<file path="src/rtl/data_cache_if.sv">
// ============================================================================
// Module      : data_cache_if
// Description : Core-side and memory-side bus bundle for data_cache.
// Revision    : 1.0 - initial release
// ============================================================================
`default_nettype none

interface data_cache_if;
  // core side
  logic         proc_read;
  logic         proc_write;
  logic [29:0]  proc_addr;
  logic [31:0]  proc_wdata;
  logic         proc_stall;
  logic [31:0]  proc_rdata;
  // memory side
  logic         mem_read;
  logic         mem_write;
  logic [27:0]  mem_addr;
  logic [127:0] mem_wdata;
  logic [127:0] mem_rdata;
  logic         mem_ready;

  modport slave (
    input  proc_read, proc_write, proc_addr, proc_wdata,
    output proc_stall, proc_rdata,
    output mem_read, mem_write, mem_addr, mem_wdata,
    input  mem_rdata, mem_ready
  );

  modport master (
    output proc_read, proc_write, proc_addr, proc_wdata,
    input  proc_stall, proc_rdata,
    input  mem_read, mem_write, mem_addr, mem_wdata,
    output mem_rdata, mem_ready
  );
endinterface

`default_nettype wire

</file>
<file path="src/rtl/data_cache.sv">
// ============================================================================
// Module      : data_cache
// Description : Direct-mapped, write-back / write-allocate data cache with
//               4-word lines. Optional hit/miss counters: DCACHE_HIT_COUNTER_EN.
// Revision    : 1.0 - initial release
// ============================================================================
`default_nettype none

module data_cache #(
  parameter int NUM_LINES = 8,
  parameter int INDEX_W   = 3
) (
  input  logic          clk,
  input  logic          proc_reset,
  data_cache_if.slave   bus
`ifdef DCACHE_HIT_COUNTER_EN
  ,
  output logic [31:0]   hit_count,
  output logic [31:0]   miss_count
`endif
);

  localparam int c_tag_w = 28 - INDEX_W;

  typedef enum logic [1:0] {
    IDLE      = 2'd0,
    WRITEBACK = 2'd1,
    ALLOCATE  = 2'd2
  } state_t;

  state_t                 state_q, state_d;
  logic [NUM_LINES-1:0]   valid_q;
  logic [NUM_LINES-1:0]   dirty_q;
  logic [c_tag_w-1:0]     tag_q  [NUM_LINES];
  logic [127:0]           data_q [NUM_LINES];

  logic [INDEX_W-1:0]     w_index;
  logic [c_tag_w-1:0]     w_tag;
  logic [1:0]             w_offset;
  logic [6:0]             w_bitpos;
  logic                   w_req;
  logic                   w_hit;
  logic [127:0]           w_line;
  logic [c_tag_w-1:0]     w_vtag;
  logic [127:0]           w_wr_line;
  logic                   w_fill;
  logic                   w_wr_hit;
  logic                   w_stall;
  logic                   w_mem_read;
  logic                   w_mem_write;
  logic [27:0]            w_mem_addr;

  assign w_offset = bus.proc_addr[1:0];
  assign w_index  = bus.proc_addr[INDEX_W+1:2];
  assign w_tag    = bus.proc_addr[29:INDEX_W+2];
  assign w_bitpos = {w_offset, 5'b0};
  assign w_req    = bus.proc_read | bus.proc_write;
  assign w_line   = data_q[w_index];
  assign w_vtag   = tag_q[w_index];
  assign w_hit    = w_req && valid_q[w_index] && (w_vtag == w_tag);

  // Line image after merging the core's write word; written back on a write hit.
  always_comb begin
    w_wr_line = w_line;
    w_wr_line[w_bitpos +: 32] = bus.proc_wdata;
  end

  always_comb begin
    state_d     = state_q;
    w_stall     = 1'b0;
    w_mem_read  = 1'b0;
    w_mem_write = 1'b0;
    w_mem_addr  = {w_tag, w_index};
    w_fill      = 1'b0;
    w_wr_hit    = 1'b0;
    case (state_q)
      IDLE: begin
        if (w_req) begin
          if (w_hit) begin
            w_wr_hit = bus.proc_write;
          end else begin
            w_stall = 1'b1;
            state_d = (valid_q[w_index] && dirty_q[w_index]) ? WRITEBACK : ALLOCATE;
          end
        end
      end
      WRITEBACK: begin
        w_stall     = 1'b1;
        w_mem_write = 1'b1;
        w_mem_addr  = {w_vtag, w_index};
        if (bus.mem_ready) state_d = ALLOCATE;
      end
      ALLOCATE: begin
        w_stall    = 1'b1;
        w_mem_read = 1'b1;
        if (bus.mem_ready) begin
          w_fill  = 1'b1;
          state_d = IDLE;
        end
      end
      default: state_d = IDLE;
    endcase
  end

  always_ff @(posedge clk) begin
    if (proc_reset) begin
      state_q <= IDLE;
      valid_q <= '0;
      dirty_q <= '0;
    end else begin
      state_q <= state_d;
      if (w_fill) begin
        valid_q[w_index] <= 1'b1;
        dirty_q[w_index] <= 1'b0;
      end else if (w_wr_hit) begin
        dirty_q[w_index] <= 1'b1;
      end
    end
  end

  // Data and tag arrays carry no reset; reset only blocks updates so an
  // abandoned transfer leaves the line untouched.
  always_ff @(posedge clk) begin
    if (!proc_reset) begin
      if (w_fill) begin
        data_q[w_index] <= bus.mem_rdata;
        tag_q[w_index]  <= w_tag;
      end else if (w_wr_hit) begin
        data_q[w_index] <= w_wr_line;
      end
    end
  end

  assign bus.proc_stall = w_stall;
  assign bus.proc_rdata = w_line[w_bitpos +: 32];
  assign bus.mem_read   = w_mem_read;
  assign bus.mem_write  = w_mem_write;
  assign bus.mem_addr   = w_mem_addr;
  assign bus.mem_wdata  = w_line;

`ifdef DCACHE_HIT_COUNTER_EN
  logic [31:0] hit_cnt_q;
  logic [31:0] miss_cnt_q;
  logic        w_idle_hit;
  logic        w_idle_miss;

  assign w_idle_hit  = (state_q == IDLE) && w_hit;
  assign w_idle_miss = (state_q == IDLE) && w_req && !w_hit;

  always_ff @(posedge clk) begin
    if (proc_reset) begin
      hit_cnt_q  <= '0;
      miss_cnt_q <= '0;
    end else begin
      if (w_idle_hit)  hit_cnt_q  <= hit_cnt_q + 32'd1;
      if (w_idle_miss) miss_cnt_q <= miss_cnt_q + 32'd1;
    end
  end

  assign hit_count  = hit_cnt_q;
  assign miss_count = miss_cnt_q;
`endif

  a_mem_excl: assert property (@(posedge clk) !(bus.mem_read && bus.mem_write));

endmodule

`default_nettype wire

</file>
<file path="src/flat_wrapper.sv">
// flat-port wrapper written by rule: the top's interface ports become plain ports
module data_cache_flat 
#(
  parameter int NUM_LINES = 8,
  parameter int INDEX_W   = 3
)
  (clk, proc_reset, bus_proc_read, bus_proc_write, bus_proc_addr, bus_proc_wdata, bus_proc_stall, bus_proc_rdata, bus_mem_read, bus_mem_write, bus_mem_addr, bus_mem_wdata, bus_mem_rdata, bus_mem_ready);
  data_cache_if bus_i ();
  input  logic clk;
  input  logic proc_reset;
  input wire logic [$bits(bus_i.proc_read)-1:0] bus_proc_read;
  input wire logic [$bits(bus_i.proc_write)-1:0] bus_proc_write;
  input wire logic [$bits(bus_i.proc_addr)-1:0] bus_proc_addr;
  input wire logic [$bits(bus_i.proc_wdata)-1:0] bus_proc_wdata;
  output wire logic [$bits(bus_i.proc_stall)-1:0] bus_proc_stall;
  output wire logic [$bits(bus_i.proc_rdata)-1:0] bus_proc_rdata;
  output wire logic [$bits(bus_i.mem_read)-1:0] bus_mem_read;
  output wire logic [$bits(bus_i.mem_write)-1:0] bus_mem_write;
  output wire logic [$bits(bus_i.mem_addr)-1:0] bus_mem_addr;
  output wire logic [$bits(bus_i.mem_wdata)-1:0] bus_mem_wdata;
  input wire logic [$bits(bus_i.mem_rdata)-1:0] bus_mem_rdata;
  input wire logic [$bits(bus_i.mem_ready)-1:0] bus_mem_ready;
  assign bus_i.proc_read = bus_proc_read;
  assign bus_i.proc_write = bus_proc_write;
  assign bus_i.proc_addr = bus_proc_addr;
  assign bus_i.proc_wdata = bus_proc_wdata;
  assign bus_proc_stall = bus_i.proc_stall;
  assign bus_proc_rdata = bus_i.proc_rdata;
  assign bus_mem_read = bus_i.mem_read;
  assign bus_mem_write = bus_i.mem_write;
  assign bus_mem_addr = bus_i.mem_addr;
  assign bus_mem_wdata = bus_i.mem_wdata;
  assign bus_i.mem_rdata = bus_mem_rdata;
  assign bus_i.mem_ready = bus_mem_ready;
  data_cache #(.NUM_LINES(NUM_LINES), .INDEX_W(INDEX_W)) u_core (.clk(clk), .proc_reset(proc_reset), .bus(bus_i));
endmodule
</file>
<file path="config.mk">
export PLATFORM = asap7
export DESIGN_NAME = data_cache_flat
export DESIGN_NICKNAME = d
export VERILOG_FILES = /design/src/rtl/data_cache_if.sv /design/src/rtl/data_cache.sv /design/src/flat_wrapper.sv
export SDC_FILE = /design/constraint.sdc
export NUM_CORES = 1
export LEC_CHECK = 0
export BUFFER_PORTS_ARGS = -buffer_cell BUFx2_ASAP7_75t_R
export CORE_UTILIZATION = 60
export CORNER = TC
export CTS_BUF_LIST = BUFx4_ASAP7_75t_R
export CTS_CLUSTER_DIAMETER = 8
export DETAILED_ROUTE_END_ITERATION = 16
export PLACE_DENSITY_LB_ADDON = 0.2
export REMOVE_ABC_BUFFERS = 1
export SKIP_CTS_REPAIR_TIMING = 1
export SYNTH_ARGS = -nofsm -noshare
export SYNTH_HDL_FRONTEND = slang
export SYNTH_SLANG_ARGS = --single-unit
</file>
<file path="constraint.sdc">
# times in ps, capacitances in fF
create_clock -name clk -period 660 [get_ports clk]
set_clock_uncertainty 15 [all_clocks]
set_input_delay 66 -clock clk [delete_from_list [all_inputs] [get_ports clk]]
set_output_delay 66 -clock clk [all_outputs]
set_load 1 [all_outputs]
</file>
# --- Yosys cells after proc, flatten, opt, wreduce, memory -nomap -nowiden ---
# Memory sizes are Yosys's and may differ from the RTL's.
# Cells that the tools add are included.
classes:
  n_eq_ne: 7
  shifts: 3
  mux: 34
  reduce_logical: 8
  magnitude_cmp: 2
  add_sub_neg: 1
  bitwise_logic: 6
op_table:
  columns: ["op", "count"]
  rows:
  - ["$bwmux W128", 1]
  - ["$mux W128", 1]
  - ["$shift A32 B9 Y128 const A", 1]
  - ["$shiftx A128 B8 Y32", 1]
  - ["$shiftx A32 B9 Y128", 1]
  - ["$mux W28", 1]
  - ["$eq A25 B25 Y1", 1]
  - ["$mux W1", 19]
  - ["$mux W8", 2]
  - ["$or A8 B8 Y8", 2]
  - ["$mux W2", 5]
  - ["$neg A7 Y9", 1]
  - ["$and A8 B8 Y8", 1]
  - ["$not A8 Y8", 1]
  - ["$bmux W1 S3", 2]
  - ["$ne A2 B2 Y1 const B", 3]
  - ["$pmux W2 S3", 1]
  - ["$logic_and A1 B1 Y1", 4]
  - ["$lt A3 B4 Y1 const B", 1]
  - ["$reduce_and A4 Y1", 1]
  - ["$demux W1 S3", 1]
  - ["$ge A3 B1 Y1 const B", 1]
  - ["$eq A2 B1 Y1 const B", 1]
  - ["$eq A2 B2 Y1 const B", 1]
  - ["other kinds (6)", 7]
totals:
  output_inout_bits: 191
  mem_count: 2
  wordCells: 66
  input_bits: 195
  ramBits: 1224
  ff_bits: 18
mem_list:
  columns: ["name", "words", "word_bits", "read_ports", "rd_ports_with_merged_regs", "write_ports", "line_no", "text"]
  rows:
  - ["u_core.data_q", 8, 128, 1, 0, 1, "data_cache.sv:35", "logic [127:0] data_q [NUM_LINES];"]
  - ["u_core.tag_q", 8, 25, 1, 0, 1, "data_cache.sv:34", "logic [c_tag_w-1:0] tag_q [NUM_LINES];"]

# --- Logic depth before layout (Yosys ltp) ---
# Gate-level depths: netlist of the first run.
logic_depth:
  depth_word: 12
  ltp_mapped: 17
  mapped_depth_nobuf: 10

# --- Worst setup path before layout of the first run ---
# Ideal clock, no wire load.
synth_path:
  path_type: "input to register"
  start: "in bus_proc_addr[2]"
  end: "mem u_core.data_q[1][10]"
  slack_ps: 127.9
  setup_time_ps: 18.9
  required_time_ps: 626.1
  t_arrival_ps: 498.3
  path_buffers: 7
  path_stages: 16
  path_cell_list: "BUFx6f -> BUFx12f -> BUFx4f -> OA211x2 -> OR3x1 -> AND3x1 -> OR3x1 -> OR5x1 -> OR5x1 -> BUFx3 -> AO21x1 -> BUFx6f -> BUFx12f -> BUFx6f -> NAND2x1 -> OA21x2"
synth_between:
  elab_chain_cells: 12
  elab_cells_between_ends: 17
  cone_classes: "eq/ne (1); mux (11); bitwise (1); reduce/logical (2); memory (2)"
synth_lines:
  columns: ["element", "line_no", "text"]
  rows:
  - ["start, declared", "flat_wrapper.sv:13", "input wire logic [$bits(bus_i.proc_addr)-1:0] bus_proc_addr;"]
  - ["branches (longest 12 deep; another with $mem_v2 Z8 W25)", null, null]
  - ["end, declared", "data_cache.sv:35", null]
# Several ways; the timed one is not identified. The select of a mux whose other input is x is not followed.

# --- Worst setup path in the final report of the first run ---
layout_path:
  start: "in bus_proc_addr[3]"
  end: "out bus_proc_rdata[31]"
layout_between:
  elab_chain_cells: 2
layout_lines:
  columns: ["element", "line_no", "text"]
  rows:
  - ["$mem_v2 Z8 W128", null, null]
  - ["$shiftx A128 B8 Y32", "data_cache.sv:135", "assign bus.proc_rdata = w_line[w_bitpos +: 32];"]
  - ["end, declared", "flat_wrapper.sv:16", "output wire logic [$bits(bus_i.proc_rdata)-1:0] bus_proc_rdata;"]
# Every way passes these cells.

==> metrics.md, run 1 <==
| Metric | Value |
|---|---|
| Run status | `completed` |
| Adder-Cell Fraction of Synth Area | `0%` |
| Count of standard-cell rows | `139` |
| Global-route congestion overflow total | `0` |
| Global-route usage over all layers | `14.95%` |
| Maximum number of pins on one net before global-route repair | `101` |
| Routed vias | `62136` |
| Die H | `39.78 µm` |
| Total placed cells including tap cells | `6559` |
| Max FO, Critical Path | `100` |
| Max Buffers Root-to-Sink | `3` |
| Post-synth design cell area | `856.4 µm²` |
| Cell with the biggest individual delay on the critical path | `BUFx6f` |
| Crit end category | `output port` |
| Ordered cell list for the critical path | `BUFx2, BUFx3, OR3x1, BUFx10, BUFx6f, OAI22x1, OR4x1, OR2x2, OA211x2, AO21x1, BUFx2` |
| Clock period minus final worst setup slack | `612.1 ps` |
| Cell seen most often among critical-path stages | `BUFx2` |
| Max_cap viols | `0` |
| Number of detailed-route iterations in the first pass | `4` |
| Area added between synthesis and finish | `9.283%` |
| Post-detailed-route via-to-cell ratio | `8.387` |
| Synth area leader | `DFFHQNx1` |
| Data arrival at the endpoint of the critical path | `531 ps` |
| Iter 0 DRT Violations | `1105` |
| Vias in the first global route | `52520` |
| Worst-margin pin slew | `293.0 ps` |
| Detailed placer's ending HPWL | `12.86 mm` |
| Max incr delay on CP | `60 ps` |
| YS warnings | `1` |
| Worst voltage drop across the vdd grid | `0.003006 V` |
| Number of buffers added on ports | `385` |
| Area of the core region | `1417 µm²` |
| Count of filler cells inserted in the layout | `7219` |
| Post-Syn Area per Cell | `0.1389 µm²` |
| Setup repair after global routing missed its margin | `no` |
| N_diodes | `0` |
| Xor and xnor fraction of the mapped netlist area | `0.1873%` |
| Proportion of layout cells with a drive suffix above 1 | `42.13%` |
| CTS H-tree lvls | `4` |
| Critical Setup Path Class | `in2out` |
| Setup Slack @ Placement | `9.308 ps` |
| Synth top area share | `42.29%` |
| Placer's final routability congestion estimate | `0.5762` |
| Area contributors post-synth | `DFFHQNx1, OA21x2, NAND2x1` |
| Synthesis-stage register bit count | `1242` |
| Multi-input combinational cell area | `425.9 µm²` |
| Antenna Violating Nets Remaining | `0` |
| Number of nets in the layout | `7118` |
| Fraction of the mapped netlist area in compound gates | `29.84%` |
| DIE WIDTH | `39.78 µm` |
| Final Hold Violating Endpoints | `0` |
| Portion of the post-synthesis area used by sequential elements | `42.29%` |
| Num Clock Sinks | `1242` |
| Max-slew violation count | `0` |
| Total design power | `6354 µW` |
| Lkg Pwr | `0.8506 µW` |
| TritonCTS Buffers | `208` |
| Relative max-transition margin | `8.437%` |
| Total power per unit cell area | `6789 nW/µm²` |
| Effective utilization at floorplan | `60.46%` |
| Clock-pin slew on the worst setup and hold paths | `20 ps` |
| Distinct cells, synth | `41` |
| Routed wire length | `20.81 mm` |
| Area taken by flip-flops and latches | `362.2 µm²` |
| Layout Cells excl Fill | `7409` |
| CP startpoint kind | `primary input` |
| Wire length of the first global-routing pass | `30.11 mm` |
| Remaining routing DRC violations | `0` |
| Kind of path behind the tightest hold check | `in2reg` |
| Maximum frequency from static timing analysis | `1634 MHz` |
| Routed wire length per instance | `2.809 µm` |
| Final WS setup | `47.89 ps` |
| Final setup vio count | `0` |
| Top-Level Pins | `386` |
| Share of flip-flops with an asynchronous set or reset | `0%` |
| Master cell of the clock root buffer | `BUFx4` |
| Clock latency reported for the late side of the worst-skew pair | `136 ps` |
| Required arrival time at the worst endpoint | `579 ps` |
| Overall die area | `1582 µm²` |
| Synthesized instance count | `6165` |
| Area fraction in and, or, nand and nor cells after synthesis | `19.69%` |
| Crit share post-route | `92.74%` |
| Main synth FF type | `DFFHQNx1` |
| Dominant combinational cell family by area after synthesis | `compound AO/OA/AOI/OAI gates` |
| TritonCTS clock tree | `built` |
==> worst max-delay path: cells and delay by family <==
kind | cells | cell delay (ps)
buf+inv | 5 | 208
simple gates | 3 | 112
compound gates | 3 | 82
==> Yosys cell counts (2+ instances only) <==
cell type,n
AND2x2,102
AND3x1,80
AND4x1,27
AO21x1,464
AO21x2,31
AO221x1,3
AO222x2,2
AO22x1,2
AO32x1,5
AO33x2,18
AOI211x1,28
AOI21x1,40
BUFx12f,77
BUFx2,370
BUFx3,124
BUFx4f,10
BUFx6f,28
DFFHQNx1,1242
INVx1,114
NAND2x1,1154
NAND3x1,2
NOR2x1,304
NOR3x1,3
OA211x2,92
OA21x2,1040
OA22x2,109
OAI21x1,45
OAI22x1,407
OR2x2,50
OR3x1,57
OR4x1,113
OR5x1,5
XNOR2x2,3
XOR2x2,7
==> kinds of logic (layout without fill, tap and decap cells) <==
family / count (synthesis) / in the layout
xor+xnor: 10 / 10
simple gates: 1898 / 1898
buf+inv: 726 / 1622
compound gates: 2289 / 2289
flops: 1242 / 1242
==> path summary, 6_finish.rpt <==
| path | from | endpoint | slack [ps] | cells past startpoint |
|---|---|---|---|---|
| setup / recovery | bus_proc_addr[3] | bus_proc_rdata[31] | 48 | 11 |
| hold / removal | bus_mem_rdata[12] | u_core.data_q[3][12] | 16 | 5 |
| setup reg to reg | u_core.tag_q[3][23] | u_core.data_q[3][94] | 80 | 14 |
| hold reg to reg | u_core.data_q[4][75] | u_core.data_q[4][75] | 51 | 2 |
==> area by class of cell <==
| class | instances | area share, % |
|---|---|---|
| Multi-Input combinational cell | 4197 | 45.50 |
| Clock inverter | 53 | 0.3630 |
| Clock buffer | 295 | 3.217 |
| Sequential cell | 1242 | 38.70 |
| Tap cell | 348 | 1.084 |
| Timing Repair Buffer | 1157 | 10.57 |
| Inverter | 117 | 0.5608 |
==> cell usage in the layout (no fill, tap or decap), types with 7 or more instances in the layout <==
cell type	instances
DFFHQNx1	1242
NAND2x1	1154
OA21x2	1040
BUFx2	884
AO21x1	456
OAI22x1	407
NOR2x1	304
BUFx4	297
BUFx6f	140
BUFx3	116
OR4x1	113
INVx1	112
OA22x2	109
AND2x2	102
OA211x2	92
AND3x1	80
OR3x1	57
OR2x2	50
OAI21x1	45
INVx2	43
AOI21x1	40
AO21x2	39
AOI211x1	28
AND4x1	27
AO33x2	18
BUFx10	12
INVx3	8
XOR2x2	7
==> through the flow <==
step | instance area (µm²) | hold WS [ps] | TNS (ps) | util (%)
floorplan | 793.1 | 38.02 | -1194480 | -
global placement | 865.8 | 40.40 | 0 | 61.12
detailed placement | 865.8 | 40.75 | 0 | 61.12
CTS | 899.3 | -67.25 | 0 | 63.48
global route | 935.9 | -0.3326 | 0 | 66.07
finish | 935.9 | 16.10 | 0 | 66.07
==> routing by layer <==
| layer | vias up | GRT usage, % | wire, µm |
|---|---|---|---|
| M1 | 22867 | - | - |
| M4 | 553 | 3.688 | 2683 |
| M6 | 0 | 0 | 8 |
| M3 | 4402 | 29.73 | 9938 |
| M7 | - | 0 | 0 |
| M2 | 34311 | 36.96 | 7652 |
| M5 | 3 | 2.827 | 528 |
==> state kept, by name, summed over array words and instances (netlist names) <==
signal / count
u_core.tag_q: 200
u_core.dirty_q: 8
u_core.data_q: 1024
u_core.state_q: 2
u_core.valid_q: 8
==> where the power goes <==
group / internal (µW) / leakage (µW) / switching [µW]
combinational: 858 / 0.535 / 549
sequential: 2950 / 0.277 / 365
clock: 810 / 0.0385 / 818
total: 4620 / 0.851 / 1730
Power figures use the tool's default switching activity.
==> inputs of run 2 (changes only) <==
- CORE_UTILIZATION: 60 -> 55
==> metrics.md, run 2 (synthesized netlist as in run 1, its figures left out) <==
| Metric | Value |
|---|---|
| Crit end category | `output port (unchanged)` |
| TritonCTS Buffers | `212 (was 208)` |
| Number of buffers added on ports | `385 (unchanged)` |
| Global-route congestion overflow total | `0 (unchanged)` |
| Remaining routing DRC violations | `0 (unchanged)` |
| Worst voltage drop across the vdd grid | `0.002159 V (was 0.003006 V)` |
| Antenna Violating Nets Remaining | `0 (unchanged)` |
| Worst-margin pin slew | `221.4 ps (was 293.0 ps)` |
| Area added between synthesis and finish | `8.642% (was 9.283%)` |
| Hold slack | `15.69 ps (was 16.10 ps)` |
| Cell seen most often among critical-path stages | `INVx1 (was BUFx2)` |
| Routed vias | `61682 (was 62136)` |
| Run status | `completed (unchanged)` |
| Iter 0 DRT Violations | `1197 (was 1105)` |
| Required arrival time at the worst endpoint | `579 ps (about the same)` |
| Max Buffers Root-to-Sink | `3 (unchanged)` |
| Critical Setup Path Class | `reg2out (was in2out)` |
| Clock-pin slew on the worst setup and hold paths | `18 ps (was 20 ps)` |
| Area of the core region | `1543 µm² (was 1417 µm²)` |
| Clock period minus final worst setup slack | `608.5 ps (was 612.1 ps)` |
| Setup repair after global routing missed its margin | `no (unchanged)` |
| Clock latency reported for the late side of the worst-skew pair | `136 ps (about the same)` |
| Ordered cell list for the critical path | `INVx1, NAND2x1, BUFx3, INVx1, AND3x1, AO21x1, BUFx2 (was BUFx2, BUFx3, OR3x1, BUFx10, BUFx6f, OAI22x1, OR4x1, OR2x2, OA211x2, AO21x1, BUFx2)` |
| Cell with the biggest individual delay on the critical path | `INVx1 (was BUFx6f)` |
| Kind of path behind the tightest hold check | `in2reg (unchanged)` |
| Final Hold Violating Endpoints | `0 (unchanged)` |
| Max FO, Critical Path | `30 (was 100)` |
| Num Clock Sinks | `1242 (unchanged)` |
| Placer's final routability congestion estimate | `0.5628 (was 0.5762)` |
| Max incr delay on CP | `122 ps (was 60 ps)` |
| Most flops, register | `u_core.data_q (unchanged)` |
| Wire length of the first global-routing pass | `30.18 mm (was 30.11 mm)` |
| Maximum number of pins on one net before global-route repair | `94 (was 101)` |
| Routed wire length per instance | `2.845 µm (was 2.809 µm)` |
| Most common cell after layout, fill and taps aside | `DFFHQNx1 (unchanged)` |
| Number of detailed-route iterations in the first pass | `4 (unchanged)` |
| Layout Cells excl Fill | `7365 (was 7409)` |
| Overall die area | `1719 µm² (was 1582 µm²)` |
| TritonCTS clock tree | `built (unchanged)` |
| N_diodes | `0 (unchanged)` |
| Final setup vio count | `0 (unchanged)` |
| Lkg Pwr | `0.8364 µW (was 0.8506 µW)` |
| Top-Level Pins | `386 (unchanged)` |
| DIE WIDTH | `41.46 µm (was 39.78 µm)` |
| Total placed cells including tap cells | `6529 (was 6559)` |
| Effective utilization at floorplan | `55.49% (was 60.46%)` |
| Die H | `41.46 µm (was 39.78 µm)` |
| Flip-flop count of the largest register, all copies and words added | `1024 (unchanged)` |
| Global-route usage over all layers | `13.87% (was 14.95%)` |
| Crit share post-route | `92.19% (was 92.74%)` |
| Vias in the first global route | `52613 (was 52520)` |
| Data arrival at the endpoint of the critical path | `527 ps (was 531 ps)` |
| CTS H-tree lvls | `4 (unchanged)` |
| Maximum frequency from static timing analysis | `1643 MHz (was 1634 MHz)` |
| Post-detailed-route via-to-cell ratio | `8.375 (was 8.387)` |
| Master cell of the clock root buffer | `BUFx4 (unchanged)` |
| Top flop regs | `u_core.data_q (1024), u_core.tag_q (200) (unchanged)` |
| Proportion of layout cells with a drive suffix above 1 | `41.65% (was 42.13%)` |
| Max-slew violation count | `0 (unchanged)` |
| Relative max-transition margin | `30.82% (was 8.437%)` |
| Detailed placer's ending HPWL | `12.69 mm (was 12.86 mm)` |
| Number of nets in the layout | `7059 (was 7118)` |
| Total power per unit cell area | `6847 nW/µm² (was 6789 nW/µm²)` |
| Max_cap viols | `0 (unchanged)` |
| Count of standard-cell rows | `145 (was 139)` |
| Routed wire length | `20.95 mm (was 20.81 mm)` |
| Most frequent cells in the layout | `DFFHQNx1, NAND2x1, OA21x2 (unchanged)` |
| CP startpoint kind | `register (was primary input)` |
run 2: worst paths after layout:
path	start	end	slack (ps)	depth (start not counted)
worst max-delay path	u_core.state_q[0]	bus_mem_addr[26]	52	7
worst min-delay path	bus_proc_wdata[10]	u_core.data_q[2][74]	16	5
worst max register to register	u_core.tag_q[1][23]	u_core.data_q[7][116]	75	14
worst min register to register	u_core.data_q[1][77]	u_core.data_q[1][77]	51	2
run 2: stage by stage:
step | utilization [%] | TNS (ps) | total power, µW | instance area, µm² | setup slack, ps
after floorplan | - | -1194480 | 4568 | 793.1 | -1134
after global placement | 55.77 | 0 | 4706 | 860.6 | 12.72
after detailed placement | 55.77 | 0 | 4718 | 860.6 | 11.66
after CTS | 58.00 | 0 | 6308 | 895.1 | 43.40
after global routing | 60.29 | 0 | 6542 | 930.4 | 23.47
final | 60.29 | 0 | 6371 | 930.4 | 51.52
run 2: worst max-delay path: cells and delay by family (launching register included):
family	cells	cell delay, ps
DFF	1	72
buffers and inverters	4	214
AOI/OAI and AO/OA	1	20
and+or+nand+nor	2	69
run 2: area by class of cell:
| cell class | count | area [µm²] |
|---|---|---|
| flip-flops and latches | 1242 | 362.2 |
| repair buffers | 1094 | 92.03 |
| inverters | 117 | 5.249 |
| well taps | 363 | 10.59 |
| fillers | 7961 | 612.9 |
| multi-input cells | 4197 | 425.9 |
| clock buffers | 308 | 31.43 |
| clock inverters | 44 | 3.076 |
run 2: layer usage:
layer	up-vias	wire (µm)	track usage [%]
M6	2	5	0
M4	558	2332	2.958
M7	-	16	0.09347
M3	3966	9977	27.44
M5	8	520	2.601
M2	34399	8099	34.66
M1	22749	-	-
run 2: where the power goes:
group / internal (µW) / total, µW / leakage (µW) / switching, µW
registers: 2950 / 3320 / 0.277 / 363
clock network: 841 / 1650 / 0.0395 / 813
logic: 854 / 1400 / 0.520 / 544
==> inputs of run 3 (changes only) <==
==> constraint.sdc (replaced) <==
# times in ps, capacitances in fF
create_clock -name clk -period 660 [get_ports clk]
set_clock_uncertainty 15 [all_clocks]
set_input_delay 99 -clock clk [delete_from_list [all_inputs] [get_ports clk]]
set_output_delay 99 -clock clk [all_outputs]
set_load 1 [all_outputs]
==> metrics.md, run 3 (synthesized netlist as in run 1, its figures left out) <==
| Metric | Value |
|---|---|
| Worst voltage drop across the vdd grid | `0.002193 V (was 0.002159 V)` |
| Global-route congestion overflow total | `0 (unchanged)` |
| Routed wire length per instance | `2.994 µm (was 2.845 µm)` |
| Overall die area | `1719 µm² (unchanged)` |
| Top-Level Pins | `386 (unchanged)` |
| Cell-internal power | `4606 µW (was 4649 µW)` |
| TritonCTS Buffers | `209 (was 212)` |
| Area of the core region | `1543 µm² (unchanged)` |
| Wire length of the first global-routing pass | `30.78 mm (was 30.18 mm)` |
| Num Clock Sinks | `1242 (unchanged)` |
| Final setup vio count | `0 (unchanged)` |
| Final Hold Violating Endpoints | `0 (unchanged)` |
| Layout Cells excl Fill | `7064 (was 7365)` |
| Share of total power in combinational logic | `21.6% (was 22.0%)` |
| CTS H-tree lvls | `4 (unchanged)` |
| Cell family contributing the most delay on the critical path | `buffers and inverters (unchanged)` |
| Vias in the first global route | `52685 (was 52613)` |
| Relative max-transition margin | `9.061% (was 30.82%)` |
| Master cell of the clock root buffer | `BUFx4 (unchanged)` |
| Setup repair after global routing missed its margin | `no (unchanged)` |
| Detailed placer's ending HPWL | `13.27 mm (was 12.69 mm)` |
| Post-detailed-route via-to-cell ratio | `8.578 (was 8.375)` |
| Most frequent cells in the layout | `DFFHQNx1, NAND2x1, OA21x2 (unchanged)` |
| Crit share post-route | `99.83% (was 92.19%)` |
| Cell with the biggest individual delay on the critical path | `OR4x1 (was INVx1)` |
| DIE WIDTH | `41.46 µm (unchanged)` |
| Critical Setup Path Class | `in2out (was reg2out)` |
| Count of filler cells inserted in the layout | `8084 (was 7961)` |
| Area added between synthesis and finish | `6.699% (was 8.642%)` |
| Number of nets in the layout | `6769 (was 7059)` |
| Crit end category | `output port (unchanged)` |
| Sequential Power Share | `52.6% (was 52.1%)` |
| Reported net switching power | `1701 µW (was 1720 µW)` |
| Lkg Pwr | `0.8379 µW (was 0.8364 µW)` |
| Clock latency reported for the late side of the worst-skew pair | `132 ps (was 136 ps)` |
| Max_cap viols | `0 (unchanged)` |
| Max Buffers Root-to-Sink | `3 (unchanged)` |
| Routed vias | `60596 (was 61682)` |
| Number of detailed-route iterations in the first pass | `5 (was 4)` |
| Total placed cells including tap cells | `6630 (was 6529)` |
| Ordered cell list for the critical path | `BUFx2, BUFx6f, OR3x1, BUFx24, OAI22x1, OR4x1, OR2x2, OA211x2, AO21x1, BUFx2 (was INVx1, NAND2x1, BUFx3, INVx1, AND3x1, AO21x1, BUFx2)` |
| Iter 0 DRT Violations | `986 (was 1197)` |
| Required arrival time at the worst endpoint | `546 ps (was 579 ps)` |
| Antenna Violating Nets Remaining | `0 (unchanged)` |
| Max incr delay on CP | `56 ps (was 122 ps)` |
| Kind of path behind the tightest hold check | `in2reg (unchanged)` |
| Effective utilization at floorplan | `55.49% (unchanged)` |
| Most flops, register | `u_core.data_q (unchanged)` |
| Total power per unit cell area | `6904 nW/µm² (was 6847 nW/µm²)` |
| Flip-flop count of the largest register, all copies and words added | `1024 (unchanged)` |
| Buffers plus inverters on the worst setup path | `4 (unchanged)` |
| Max FO, Critical Path | `130 (was 30)` |
| Total design power | `6309 µW (was 6371 µW)` |
| Maximum frequency from static timing analysis | `1518 MHz (was 1643 MHz)` |
| Most common cell after layout, fill and taps aside | `DFFHQNx1 (unchanged)` |
| TritonCTS clock tree | `built (unchanged)` |
| Clock-pin slew on the worst setup and hold paths | `18 ps (about the same)` |
| Run status | `completed (unchanged)` |
| Relative contribution of the clock network to total power | `25.8% (was 26.0%)` |
| Cell seen most often among critical-path stages | `BUFx2 (was INVx1)` |
| Max-slew violation count | `0 (unchanged)` |
| Number of buffers added on ports | `385 (unchanged)` |
| Proportion of layout cells with a drive suffix above 1 | `39.02% (was 41.65%)` |
| Worst-margin pin slew | `291.0 ps (was 221.4 ps)` |
| Maximum number of pins on one net before global-route repair | `131 (was 94)` |
| Die H | `41.46 µm (unchanged)` |
| N_diodes | `0 (unchanged)` |
| Routed wire length | `21.15 mm (was 20.95 mm)` |
| Data arrival at the endpoint of the critical path | `545 ps (was 527 ps)` |
| Global-route usage over all layers | `14.22% (was 13.87%)` |
| Placer's final routability congestion estimate | `0.5817 (was 0.5628)` |
| Share of total power consumed by net switching | `26.97% (was 27.01%)` |
| Count of standard-cell rows | `145 (unchanged)` |
| Top flop regs | `u_core.data_q (1024), u_core.tag_q (200) (unchanged)` |
| Clock period minus final worst setup slack | `658.9 ps (was 608.5 ps)` |
| CP startpoint kind | `primary input (was register)` |
| Remaining routing DRC violations | `0 (unchanged)` |
## run 3: cell types whose count changed in the layout (fill, tap and decap cells not counted), moves of 2 or more
cell	previous run	this run
BUFx10	11	8
BUFx2	866	478
BUFx3	109	131
BUFx4	310	306
BUFx6f	101	184
INVx2	35	29
INVx3	7	5
## run 3: path summary, 6_finish.rpt
kind	startpoint	end	slack, ps	depth (start not counted)
hold / removal	bus_mem_rdata[77]	u_core.data_q[3][77]	18	3
setup reg to reg	u_core.tag_q[3][23]	u_core.data_q[6][93]	102	12
setup / recovery	bus_proc_addr[3]	bus_proc_rdata[25]	1	10
hold reg to reg	u_core.valid_q[6]	u_core.valid_q[6]	41	1
## run 3: area by class of cell
class | instances | area [µm²] | share of cell area, %
clock inverter | 34 | 2.158 | 0.2361
clock buffer | 304 | 31.03 | 3.395
multi-input combinational | 4197 | 425.9 | 46.61
timing repair buffer | 807 | 76.72 | 8.396
inverter | 117 | 5.249 | 0.5744
tap | 363 | 10.59 | 1.158
sequential | 1242 | 362.2 | 39.63
## run 3: power groups by stage
stage	clock (µW)	combinational, µW	sequential, µW
floorplan	0	1210	3360
global placement	0	1330	3390
detailed placement	0	1340	3390
CTS	1630	1350	3320
global route	1710	1420	3340
finish	1630	1360	3320
## run 3: worst reg2reg max path, delay by kind of cell, from the launching register on
kind                   cells  stage delay [ps]
DFF                        1               60
buffers and inverters      2               80
and+or+nand+nor            4              165
AOI/OAI and AO/OA          6              222
## run 3: stage by stage
step	cell area, µm²	utilization [%]	setup TNS, ps	setup WS [ps]	hold WS, ps
after floorplan	793.1	-	-1240150	-1167	38.02
after global placement	873.6	56.61	0	2.249	40.26
after detailed placement	873.6	56.61	-0.1776	-0.1776	41.22
after CTS	906.8	58.76	0	17.50	-29.04
after global routing	913.8	59.21	0	1.508	0.1521
final	913.8	59.21	0	1.118	18.16
## run 3: layer usage
metal | track usage, % | wire length, µm
M5 | 2.714 | 551
M6 | 0 | 1
M2 | 35.21 | 8080
M7 | 0 | 0
M4 | 3.273 | 2452
M3 | 28.24 | 10060
